[src/rtl/cpu10_pkg.sv]
// rtl/cpu10_pkg.sv - shared widths, ALU opcodes and pipeline register layouts for the 10-bit CPU
package cpu10_pkg;

  localparam int W  = 10;
  localparam int RA = 3;

  localparam logic [2:0] ALU_ADD  = 3'b000;
  localparam logic [2:0] ALU_SUB  = 3'b001;
  localparam logic [2:0] ALU_SLT  = 3'b010;
  localparam logic [2:0] ALU_NAND = 3'b011;
  localparam logic [2:0] ALU_SLR  = 3'b100;
  localparam logic [2:0] ALU_SLL  = 3'b101;
  localparam logic [2:0] ALU_HALT = 3'b110;

  typedef struct packed {
    logic [RA-1:0] src_a;
    logic [RA-1:0] src_b;
    logic [W-1:0]  op_a;
    logic [W-1:0]  op_b;
    logic [2:0]    alu_ctrl;
    logic          reg_we;
    logic          mem_we;
    logic          mem_re;
    logic [W-1:0]  store_data;
  } fd_em_t;

  typedef struct packed {
    logic [W-1:0]  alu_result;
    logic [W-1:0]  mem_rdata;
    logic          reg_we;
    logic          mem_re;
    logic [RA-1:0] dest;
  } em_wb_t;

endpackage

[src/rtl/cpu10_exec_wb_pipe_if.sv]
// rtl/cpu10_exec_wb_pipe_if.sv - decode-side inputs, data RAM port and writeback outputs of the EM/WB pipe
interface cpu10_exec_wb_pipe_if;
  import cpu10_pkg::*;

  logic [RA-1:0] fd_srcA_addr;
  logic [RA-1:0] fd_srcB_addr;
  logic [W-1:0]  fd_opA;
  logic [W-1:0]  fd_opB;
  logic [2:0]    fd_alu_ctrl;
  logic          fd_reg_we;
  logic          fd_mem_we;
  logic          fd_mem_re;
  logic [W-1:0]  fd_store_data;
  logic [W-1:0]  mem_addr;
  logic          mem_we;
  logic [W-1:0]  mem_wdata;
  logic [W-1:0]  mem_rdata;
  logic          em_halt;
  logic          wb_reg_we;
  logic [RA-1:0] wb_dest;
  logic [W-1:0]  wb_wdata;
  logic          wb_mem_re;

  modport master (
    output fd_srcA_addr, fd_srcB_addr, fd_opA, fd_opB, fd_alu_ctrl,
           fd_reg_we, fd_mem_we, fd_mem_re, fd_store_data, mem_rdata,
    input  mem_addr, mem_we, mem_wdata, em_halt, wb_reg_we, wb_dest,
           wb_wdata, wb_mem_re
  );

  modport slave (
    input  fd_srcA_addr, fd_srcB_addr, fd_opA, fd_opB, fd_alu_ctrl,
           fd_reg_we, fd_mem_we, fd_mem_re, fd_store_data, mem_rdata,
    output mem_addr, mem_we, mem_wdata, em_halt, wb_reg_we, wb_dest,
           wb_wdata, wb_mem_re
  );

endinterface

[src/rtl/cpu10_alu.sv]
// rtl/cpu10_alu.sv - combinational 10-bit ALU with wrap-around arithmetic and halt decode
module cpu10_alu
  import cpu10_pkg::*;
(
  input  logic [W-1:0] a,
  input  logic [W-1:0] b,
  input  logic [2:0]   alu_ctrl,
  output logic [W-1:0] result,
  output logic         halt
);

  logic [3:0] shamt;
  assign shamt = b[3:0];

  always_comb begin
    result = '0;
    halt   = 1'b0;
    case (alu_ctrl)
      ALU_ADD:  result = a + b;
      ALU_SUB:  result = a - b;
      ALU_SLT:  result = {{(W-1){1'b0}}, ($signed(a) < $signed(b))};
      ALU_NAND: result = ~(a & b);
      // Shift amounts of 10..15 empty the word entirely
      ALU_SLR:  result = (shamt >= 4'd10) ? '0 : (a >> shamt);
      ALU_SLL:  result = (shamt >= 4'd10) ? '0 : (a << shamt);
      ALU_HALT: halt = 1'b1;
      default:  result = '0;
    endcase
  end

endmodule

[src/rtl/cpu10_exec_wb_pipe.sv]
// rtl/cpu10_exec_wb_pipe.sv - FD->EM register, EM stage with WB forwarding and RAM drive, EM->WB register
module cpu10_exec_wb_pipe
  import cpu10_pkg::*;
(
  input  logic                 clk,
  input  logic                 rst,
  cpu10_exec_wb_pipe_if.slave  bus
);

  fd_em_t       em_q, em_d;
  em_wb_t       wb_q, wb_d;
  logic [W-1:0] wb_wdata;
  logic [W-1:0] alu_a, alu_b, alu_result;
  logic         fwd_a, fwd_b, alu_halt;

  always_comb begin
    em_d            = '0;
    em_d.src_a      = bus.fd_srcA_addr;
    em_d.src_b      = bus.fd_srcB_addr;
    em_d.op_a       = bus.fd_opA;
    em_d.op_b       = bus.fd_opB;
    em_d.alu_ctrl   = bus.fd_alu_ctrl;
    em_d.reg_we     = bus.fd_reg_we;
    em_d.mem_we     = bus.fd_mem_we;
    em_d.mem_re     = bus.fd_mem_re;
    em_d.store_data = bus.fd_store_data;
  end

  always_ff @(posedge clk or posedge rst) begin
    if (rst) begin
      em_q <= '0;
      wb_q <= '0;
    end else begin
      em_q <= em_d;
      wb_q <= wb_d;
    end
  end

  // A LOAD in WB forwards its RAM data, so dependent instructions need no stall
  assign wb_wdata = wb_q.mem_re ? wb_q.mem_rdata : wb_q.alu_result;

  always_comb begin
    fwd_a = wb_q.reg_we && (wb_q.dest == em_q.src_a);
    fwd_b = wb_q.reg_we && (wb_q.dest == em_q.src_b);
    alu_a = fwd_a ? wb_wdata : em_q.op_a;
    alu_b = fwd_b ? wb_wdata : em_q.op_b;
  end

  cpu10_alu u_alu (
    .a        (alu_a),
    .b        (alu_b),
    .alu_ctrl (em_q.alu_ctrl),
    .result   (alu_result),
    .halt     (alu_halt)
  );

  always_comb begin
    wb_d            = '0;
    wb_d.alu_result = alu_result;
    wb_d.mem_rdata  = bus.mem_rdata;
    wb_d.reg_we     = em_q.reg_we;
    wb_d.mem_re     = em_q.mem_re;
    wb_d.dest       = em_q.src_b;
  end

  assign bus.mem_addr  = alu_result;
  assign bus.mem_we    = em_q.mem_we;
  assign bus.mem_wdata = em_q.mem_we ? em_q.store_data : '0;
  assign bus.em_halt   = alu_halt;
  assign bus.wb_reg_we = wb_q.reg_we;
  assign bus.wb_dest   = wb_q.dest;
  assign bus.wb_wdata  = wb_wdata;
  assign bus.wb_mem_re = wb_q.mem_re;

endmodule

[src/flat_wrapper.sv]
// flat-port wrapper written by rule: the top's interface ports become plain ports
module cpu10_exec_wb_pipe_flat import cpu10_pkg::*;
  (clk, rst, bus_fd_srcA_addr, bus_fd_srcB_addr, bus_fd_opA, bus_fd_opB, bus_fd_alu_ctrl, bus_fd_reg_we, bus_fd_mem_we, bus_fd_mem_re, bus_fd_store_data, bus_mem_rdata, bus_mem_addr, bus_mem_we, bus_mem_wdata, bus_em_halt, bus_wb_reg_we, bus_wb_dest, bus_wb_wdata, bus_wb_mem_re);
  cpu10_exec_wb_pipe_if bus_i ();
  input  logic clk;
  input  logic rst;
  input wire logic [$bits(bus_i.fd_srcA_addr)-1:0] bus_fd_srcA_addr;
  input wire logic [$bits(bus_i.fd_srcB_addr)-1:0] bus_fd_srcB_addr;
  input wire logic [$bits(bus_i.fd_opA)-1:0] bus_fd_opA;
  input wire logic [$bits(bus_i.fd_opB)-1:0] bus_fd_opB;
  input wire logic [$bits(bus_i.fd_alu_ctrl)-1:0] bus_fd_alu_ctrl;
  input wire logic [$bits(bus_i.fd_reg_we)-1:0] bus_fd_reg_we;
  input wire logic [$bits(bus_i.fd_mem_we)-1:0] bus_fd_mem_we;
  input wire logic [$bits(bus_i.fd_mem_re)-1:0] bus_fd_mem_re;
  input wire logic [$bits(bus_i.fd_store_data)-1:0] bus_fd_store_data;
  input wire logic [$bits(bus_i.mem_rdata)-1:0] bus_mem_rdata;
  output wire logic [$bits(bus_i.mem_addr)-1:0] bus_mem_addr;
  output wire logic [$bits(bus_i.mem_we)-1:0] bus_mem_we;
  output wire logic [$bits(bus_i.mem_wdata)-1:0] bus_mem_wdata;
  output wire logic [$bits(bus_i.em_halt)-1:0] bus_em_halt;
  output wire logic [$bits(bus_i.wb_reg_we)-1:0] bus_wb_reg_we;
  output wire logic [$bits(bus_i.wb_dest)-1:0] bus_wb_dest;
  output wire logic [$bits(bus_i.wb_wdata)-1:0] bus_wb_wdata;
  output wire logic [$bits(bus_i.wb_mem_re)-1:0] bus_wb_mem_re;
  assign bus_i.fd_srcA_addr = bus_fd_srcA_addr;
  assign bus_i.fd_srcB_addr = bus_fd_srcB_addr;
  assign bus_i.fd_opA = bus_fd_opA;
  assign bus_i.fd_opB = bus_fd_opB;
  assign bus_i.fd_alu_ctrl = bus_fd_alu_ctrl;
  assign bus_i.fd_reg_we = bus_fd_reg_we;
  assign bus_i.fd_mem_we = bus_fd_mem_we;
  assign bus_i.fd_mem_re = bus_fd_mem_re;
  assign bus_i.fd_store_data = bus_fd_store_data;
  assign bus_i.mem_rdata = bus_mem_rdata;
  assign bus_mem_addr = bus_i.mem_addr;
  assign bus_mem_we = bus_i.mem_we;
  assign bus_mem_wdata = bus_i.mem_wdata;
  assign bus_em_halt = bus_i.em_halt;
  assign bus_wb_reg_we = bus_i.wb_reg_we;
  assign bus_wb_dest = bus_i.wb_dest;
  assign bus_wb_wdata = bus_i.wb_wdata;
  assign bus_wb_mem_re = bus_i.wb_mem_re;
  cpu10_exec_wb_pipe u_core (.clk(clk), .rst(rst), .bus(bus_i));
endmodule
[config.mk]
export PLATFORM = ihp-sg13g2
export DESIGN_NAME = cpu10_exec_wb_pipe_flat
export DESIGN_NICKNAME = d
export VERILOG_FILES = /design/src/rtl/cpu10_pkg.sv /design/src/rtl/cpu10_exec_wb_pipe_if.sv /design/src/rtl/cpu10_alu.sv /design/src/rtl/cpu10_exec_wb_pipe.sv /design/src/flat_wrapper.sv
export SDC_FILE = /design/constraint.sdc
export NUM_CORES = 1
export LEC_CHECK = 0
export CAP_MARGIN = 30
export CELL_PAD_IN_SITES_DETAIL_PLACEMENT = 1
export CELL_PAD_IN_SITES_GLOBAL_PLACEMENT = 1
export CORE_UTILIZATION = 55
export CTS_BUF_LIST = sg13g2_buf_2 sg13g2_buf_4 sg13g2_buf_8
export CTS_CLUSTER_DIAMETER = 80
export DETAILED_ROUTE_END_ITERATION = 16
export DONT_BUFFER_PORTS = 1
export GPL_TIMING_DRIVEN = 0
export HOLD_SLACK_MARGIN = 0.05
export PLACE_DENSITY = 0.95
export SYNTH_ARGS = -nofsm -noshare
export SYNTH_HDL_FRONTEND = slang
export SYNTH_SLANG_ARGS = --single-unit
[constraint.sdc]
create_clock -name clk -period 6.7 [get_ports clk]
set_input_delay 1.005 -clock clk [delete_from_list [all_inputs] [get_ports clk]]
set_output_delay 1.005 -clock clk [all_outputs]
set_load 0.05 [all_outputs]
==> metrics, run 1 <==
initial antenna violation count 0; Max Slew Vio Count 0; Max-Cap Viols 0; # clock sinks 67; most common flop cell mapped by yosys dfrbpq_1; post-cts resize count 0; I/O pin total 91; Clock Latency Late Sink 0.34 ns; leakage 299 nW; CTS Hold Bufs 0; Setup crit end kind primary output; CTS tree built; area delta synth->final 9.44%; largest area contributor in the netlist dfrbpq_1; part of the power in registers 51.5%; Crit path max-delay family compound AO/OA/AOI/OAI gates; diode count 0; final wirelength 23300 um; vias 4333; Rel. slew slack 73.4%; DR vias/cell 8.32; WP data arrival 4.12 ns; clk_skew 0.00769 ns; pins over their fanout limit 1; GRT overflow 0; Root Driver buf_4; Synth Area per Inst 16.2 um2; pwr dens 135 mW/mm2; count leader, synth dfrbpq_1; fin crit period 5.13 ns; CP max stage cell o21ai_1; clock slew seen by the registers of the worst setup and hold paths 0.03 ns; status complete, but fails checks; RSZ-0062 raised after global routing false; final hold vios 0; Max VDD drop 1420 uV; Floorplan Core Area 0.0131 mm2; WS Path Type register to primary output; setup bufs post-CTS 0; Post-Syn Instances 458; Syn Nets 512; final hold slack 0.204 ns; Die ar. 0.0229 mm2; first drt pass iteration count 5; Logic pwr share 19.8%; CTS Buffer Depth 2; CP startpoint kind register; Worst Path Buf+Inv 6; sequential area share after synthesis 44.1%; Initial Utilization 56.7%; Nets 564; residual DRC count 0; Fillers 848; Initial DRC Count 549; Setup WS pre-CTS 2.27 ns; DP Area 0.00767 mm2; Critical Path RT 5.69 ns; Commonest cells post-synth 67 x dfrbpq_1, 52 x o21ai_1, 42 x nand2_1; Yosys reg bits 67; first-pass GRT wire length 34300 um; Area contributors post-synth dfrbpq_1 44%, mux2_1 9.5%, o21ai_1 6.3%, nand2_1 4.1%, nor2_1 3.0%; setup TNS 0 ns; Power Internal 810 uW; H-tree levels 4; CP max FO 8; total power 1.10 mW; WL per Instance 44.8 um; Hold Path Class register to register; top-area cell type share of the netlist area 44.1%; Port-buffer cells 0; Sw Share 26.3%; vias in the first global route 4128; failing checks max-fanout violations; Final period util 76.5%; Final ANT Viol Nets 0; post-DP HPWL 16100 um; die width 151 um; Psw 289 uW; Least-Margin Pin Slew 0.667 ns; clock group share of total power 28.7%; All-Layer GR Usage 13.8%; post-synthesis instance area 0.00744 mm2; Final Cell Area 0.00814 mm2; well tap count 0; ratio of cells with drive above 1 in the final layout 8.06%; fmax 195 MHz; slowest cell delay on critical path 0.51 ns; crit-path cells buf_4 -> buf_1 -> a21oi_1 -> inv_1 -> mux2_1 -> buf_4 -> buf_1 -> inv_1 -> a221oi_1 -> a21oi_2 -> nor4_1 -> nor3_2 -> o21ai_1 -> xor2_1 -> o21ai_1; Num CTS Buffers 17; Yosys Warn Count 1; Final WS setup 1.57 ns; final setup fails 0; Die H 151 um; Netlist cell types 33; Routability Congestion 0.567; pin count of the biggest net entering global routing 17; # rows 30
cells by family (layout without fill, tap and decap cells):
group	Yosys count	count (layout)	share of synthesized area [%]
AND/OR/NAND/NOR	172	172	20.2
AO/OA/AOI/OAI	106	106	14.6
flip-flops	67	67	44.1
buffers and inverters	50	113	6.00
multiplexers	44	44	11.3
XOR/XNOR	19	19	3.71
worst paths after layout:
path	start	to	slack, ns	cells after the start
min in group asynchronous	rst	u_core.wb_q[23]	1.12	2
min	u_core.em_q[12]	u_core.bus.wb_reg_we	0.20	0
max	u_core.bus.wb_mem_re	bus_mem_addr[8]	1.57	15
min reg2reg	u_core.em_q[12]	u_core.bus.wb_reg_we	0.20	0
max in group asynchronous	rst	u_core.em_q[38]	4.73	5
max reg2reg	u_core.bus.wb_mem_re	u_core.wb_q[23]	2.62	15
registers in the layout, indices dropped and copies added, names as in the netlist:
name / count
u_core.em_q: 41
u_core.bus.wb_mem_re: 1
u_core.bus.wb_dest: 3
u_core.bus.mem_we: 1
u_core.wb_q: 20
u_core.bus.wb_reg_we: 1
area by class of cell:
cell class / count / area [um2] / share of cell area (%)
inverters: 10 / 54.4 / 0.669
clock inverters: 13 / 70.8 / 0.870
repair buffers: 33 / 240 / 2.94
plain buffers: 40 / 392 / 4.82
multi-input cells: 341 / 3710 / 45.6
flip-flops and latches: 67 / 3280 / 40.3
clock buffers: 17 / 392 / 4.82
routing by layer:
| metal | GRT usage, % | routed length, um | up-vias |
|---|---|---|---|
| Metal1 | - | - | 1767 |
| Metal2 | 35.6 | 10500 | 2080 |
| Metal3 | 18.0 | 8840 | 464 |
| Metal4 | 4.35 | 3830 | 22 |
| Metal5 | 0 | 132 | - |
per-stage QoR:
stage	util, %	instances
final	62.0	521
after global routing	62.0	521
after global placement	56.7	458
after floorplan	-	458
after CTS	62.0	521
after detailed placement	58.5	491
worst reg2reg max path, stage by stage, from the launching register on:
cell and delay [ns]:
dfrbpq_1 0.39, buf_4 0.23, buf_1 0.27, a21oi_1 0.21, inv_1 0.28, mux2_1 0.21
buf_4 0.13, buf_1 0.22, inv_1 0.07, a221oi_1 0.33, a21oi_2 0.20, nor4_1 0.22
nor3_2 0.11, o21ai_1 0.26, xor2_1 0.15, o21ai_1 0.51
layout by cell type, fill, tap and decap left out, drive strengths merged, types with 4 or more instances in the layout:
cell    netlist  layout
buf          40      90
dfrbpq       67      67
o21ai        52      52
nand2        42      42
mux2         42      42
nor2         31      31
inv          10      23
and2         20      20
a21oi        20      20
nor2b        18      18
nand2b       17      17
a22oi        17      17
xnor2        12      12
a221oi       11      11
nand4         9       9
nor3          9       9
nand3         7       7
xor2          7       7
a21o          6       6
or2           6       6
and4          4       4
power by group through the flow:
stage,logic [mW],clock network (mW),registers (mW)
after floorplan,0.155,0,0.568
after global placement,0.185,0,0.569
after detailed placement,0.202,0,0.570
after CTS,0.212,0.316,0.566
after global routing,0.229,0.335,0.567
final,0.218,0.315,0.566
Note: power is estimated with default switching activity, not from simulation.
==> run 2: changes to the inputs <==
--- a/config.mk
+++ b/config.mk
@@ -8,14 +8,14 @@
 export CAP_MARGIN = 30
 export CELL_PAD_IN_SITES_DETAIL_PLACEMENT = 1
 export CELL_PAD_IN_SITES_GLOBAL_PLACEMENT = 1
-export CORE_UTILIZATION = 55
+export CORE_UTILIZATION = 51
 export CTS_BUF_LIST = sg13g2_buf_2 sg13g2_buf_4 sg13g2_buf_8
 export CTS_CLUSTER_DIAMETER = 80
 export DETAILED_ROUTE_END_ITERATION = 16
 export DONT_BUFFER_PORTS = 1
 export GPL_TIMING_DRIVEN = 0
 export HOLD_SLACK_MARGIN = 0.05
-export PLACE_DENSITY = 0.95
+export PLACE_DENSITY = 0.9
 export SYNTH_ARGS = -nofsm -noshare
 export SYNTH_HDL_FRONTEND = slang
 export SYNTH_SLANG_ARGS = --single-unit
==> constraint.sdc (replaced) <==
create_clock -name clk -period 4.8 [get_ports clk]
set_input_delay 0.72 -clock clk [delete_from_list [all_inputs] [get_ports clk]]
set_output_delay 0.72 -clock clk [all_outputs]
set_load 0.05 [all_outputs]
==> run 2 against run 1 <==
  * The run still ends with max-fanout violations unresolved
  * Routed wire length decreased by 11%
  * First-iteration DRC count decreased by 26%
  * Die area increased by 6.0%
  * Combinational power increased by 33%
  * Cell count increased by 0.19%
  * Clock skew decreased by 0.0019 ns
  * Final area increased by 0.11%
  * Sequential power increased by 39%
  * Critical path type unchanged
  * Critical endpoint unchanged
==> metrics, run 2 (synthesis results as in run 1) <==
Setup crit end kind primary output; RSZ-0062 raised after global routing false; Final ANT Viol Nets 0; Die H 156 um; Hold Path Class register to register; Floorplan Core Area 0.0141 mm2; # clock sinks 67; H-tree levels 4; WP data arrival 3.73 ns; Nets 565; commonest non-fill, non-tap cell in the layout dfrbpq_1; Port-buffer cells 0; Initial Utilization 52.7%; ratio of cells with drive above 1 in the final layout 8.24%; All-Layer GR Usage 11.9%; final setup fails 0; post-cts resize count 0; first drt pass iteration count 5; Metal4 Track Usage GR 1.32%; setup bufs post-CTS 0; Initial DRC Count 405; Root Driver buf_4; WL per Instance 39.6 um; I/O pin total 91; die width 156 um; Clock Latency Late Sink 0.34 ns; WS Path Type register to primary output; Max VDD drop 2130 uV; final hold vios 0; Max Slew Vio Count 0; area delta synth->final 9.57%; # rows 31; well tap count 0; GRT overflow 0; Fillers 944; total power 1.52 mW; clock slew seen by the registers of the worst setup and hold paths 0.04 ns; clk_skew 0.00582 ns; vias in the first global route 3892; fmax 225 MHz; failing checks max-fanout violations; pins over their fanout limit 1; setup TNS 0 ns; Max-Cap Viols 0; Metal3 Use GR 16.8%; status complete, but fails checks; Num CTS Buffers 17; pwr dens 186 mW/mm2; global routing's busiest layer Metal2; CTS tree built; residual DRC count 0; first-pass GRT wire length 31300 um; Least-Margin Pin Slew 0.705 ns; initial antenna violation count 0; vias 3884; CTS Hold Bufs 0; max reg flops 41; post-DP HPWL 15000 um; diode count 0; DR vias/cell 7.44; Rel. slew slack 71.9%; Final period util 92.7%; GR Util Metal2 31.2%; leakage 363 nW; pin count of the biggest net entering global routing 17; fin crit period 4.45 ns; Most flops, register u_core.em_q; CTS Buffer Depth 2; Critical Path RT 4.08 ns; Die ar. 0.0243 mm2; CP startpoint kind register; Routability Congestion 0.570; most frequent cells in the layout 67 x dfrbpq_1, 54 x buf_1, 52 x o21ai_1; final wirelength 20700 um; CP max FO 8
==> run 2: path summary, 6_finish.rpt <==
kind	start	cells after the start	endpoint	slack, ns
max	u_core.bus.wb_mem_re	15	bus_mem_addr[8]	0.35
min	u_core.em_q[12]	0	u_core.bus.wb_reg_we	0.20
max reg2reg	u_core.bus.wb_mem_re	15	u_core.wb_q[23]	1.12
min reg2reg	u_core.em_q[12]	0	u_core.bus.wb_reg_we	0.20
max in group asynchronous	rst	5	u_core.em_q[1]	3.19
min in group asynchronous	rst	2	u_core.wb_q[24]	0.75
==> run 2: worst max-delay path: stages (launching register included) <==
cell and delay, ns:
dfrbpq_1 0.38, buf_4 0.22, buf_2 0.19, a21oi_1 0.14, inv_1 0.24, mux2_1 0.20
buf_4 0.12, buf_1 0.20, inv_1 0.07, a221oi_1 0.26, a21oi_2 0.16, nor4_1 0.20
nor3_2 0.12, o21ai_1 0.25, xor2_1 0.13, o21ai_1 0.51
==> run 2: final cells by class <==
type | count | area, um2 | share of cell area [%]
timing repair buffer | 34 | 249 | 3.05
multi-input combinational | 341 | 3710 | 45.5
sequential | 67 | 3280 | 40.3
inverter | 10 | 54.4 | 0.668
clock inverter | 13 | 70.8 | 0.869
clock buffer | 17 | 392 | 4.81
buffer | 40 | 392 | 4.81
==> run 2: routing by layer <==
layer,vias up,routed length (um)
Metal3,219,8380
Metal5,-,29
Metal4,6,1620
Metal2,1890,10700
Metal1,1769,-
==> run 2: where the power goes <==
group | internal [mW] | switching (mW)
clock | 0.259 | 0.178
sequential | 0.777 | 0.0115
combinational | 0.0939 | 0.197
total | 1.13 | 0.387
==> run 2: per-stage QoR <==
| stage | instance area (um2) | instances | util (%) | hold WS [ns] | worst slack, ns |
|---|---|---|---|---|---|
| 2_1_floorplan | 7440 | 458 | - | 0.184 | 1.68 |
| 3_3_place_gp | 7440 | 458 | 52.7 | 0.185 | 1.18 |
| 3_5_place_dp | 7670 | 491 | 54.4 | 0.187 | 0.650 |
| 4_1_cts | 8140 | 521 | 57.6 | 0.196 | 0.201 |
| 5_1_grt | 8150 | 522 | 57.7 | 0.196 | 0.0692 |
| 6_report | 8150 | 522 | 57.7 | 0.195 | 0.352 |
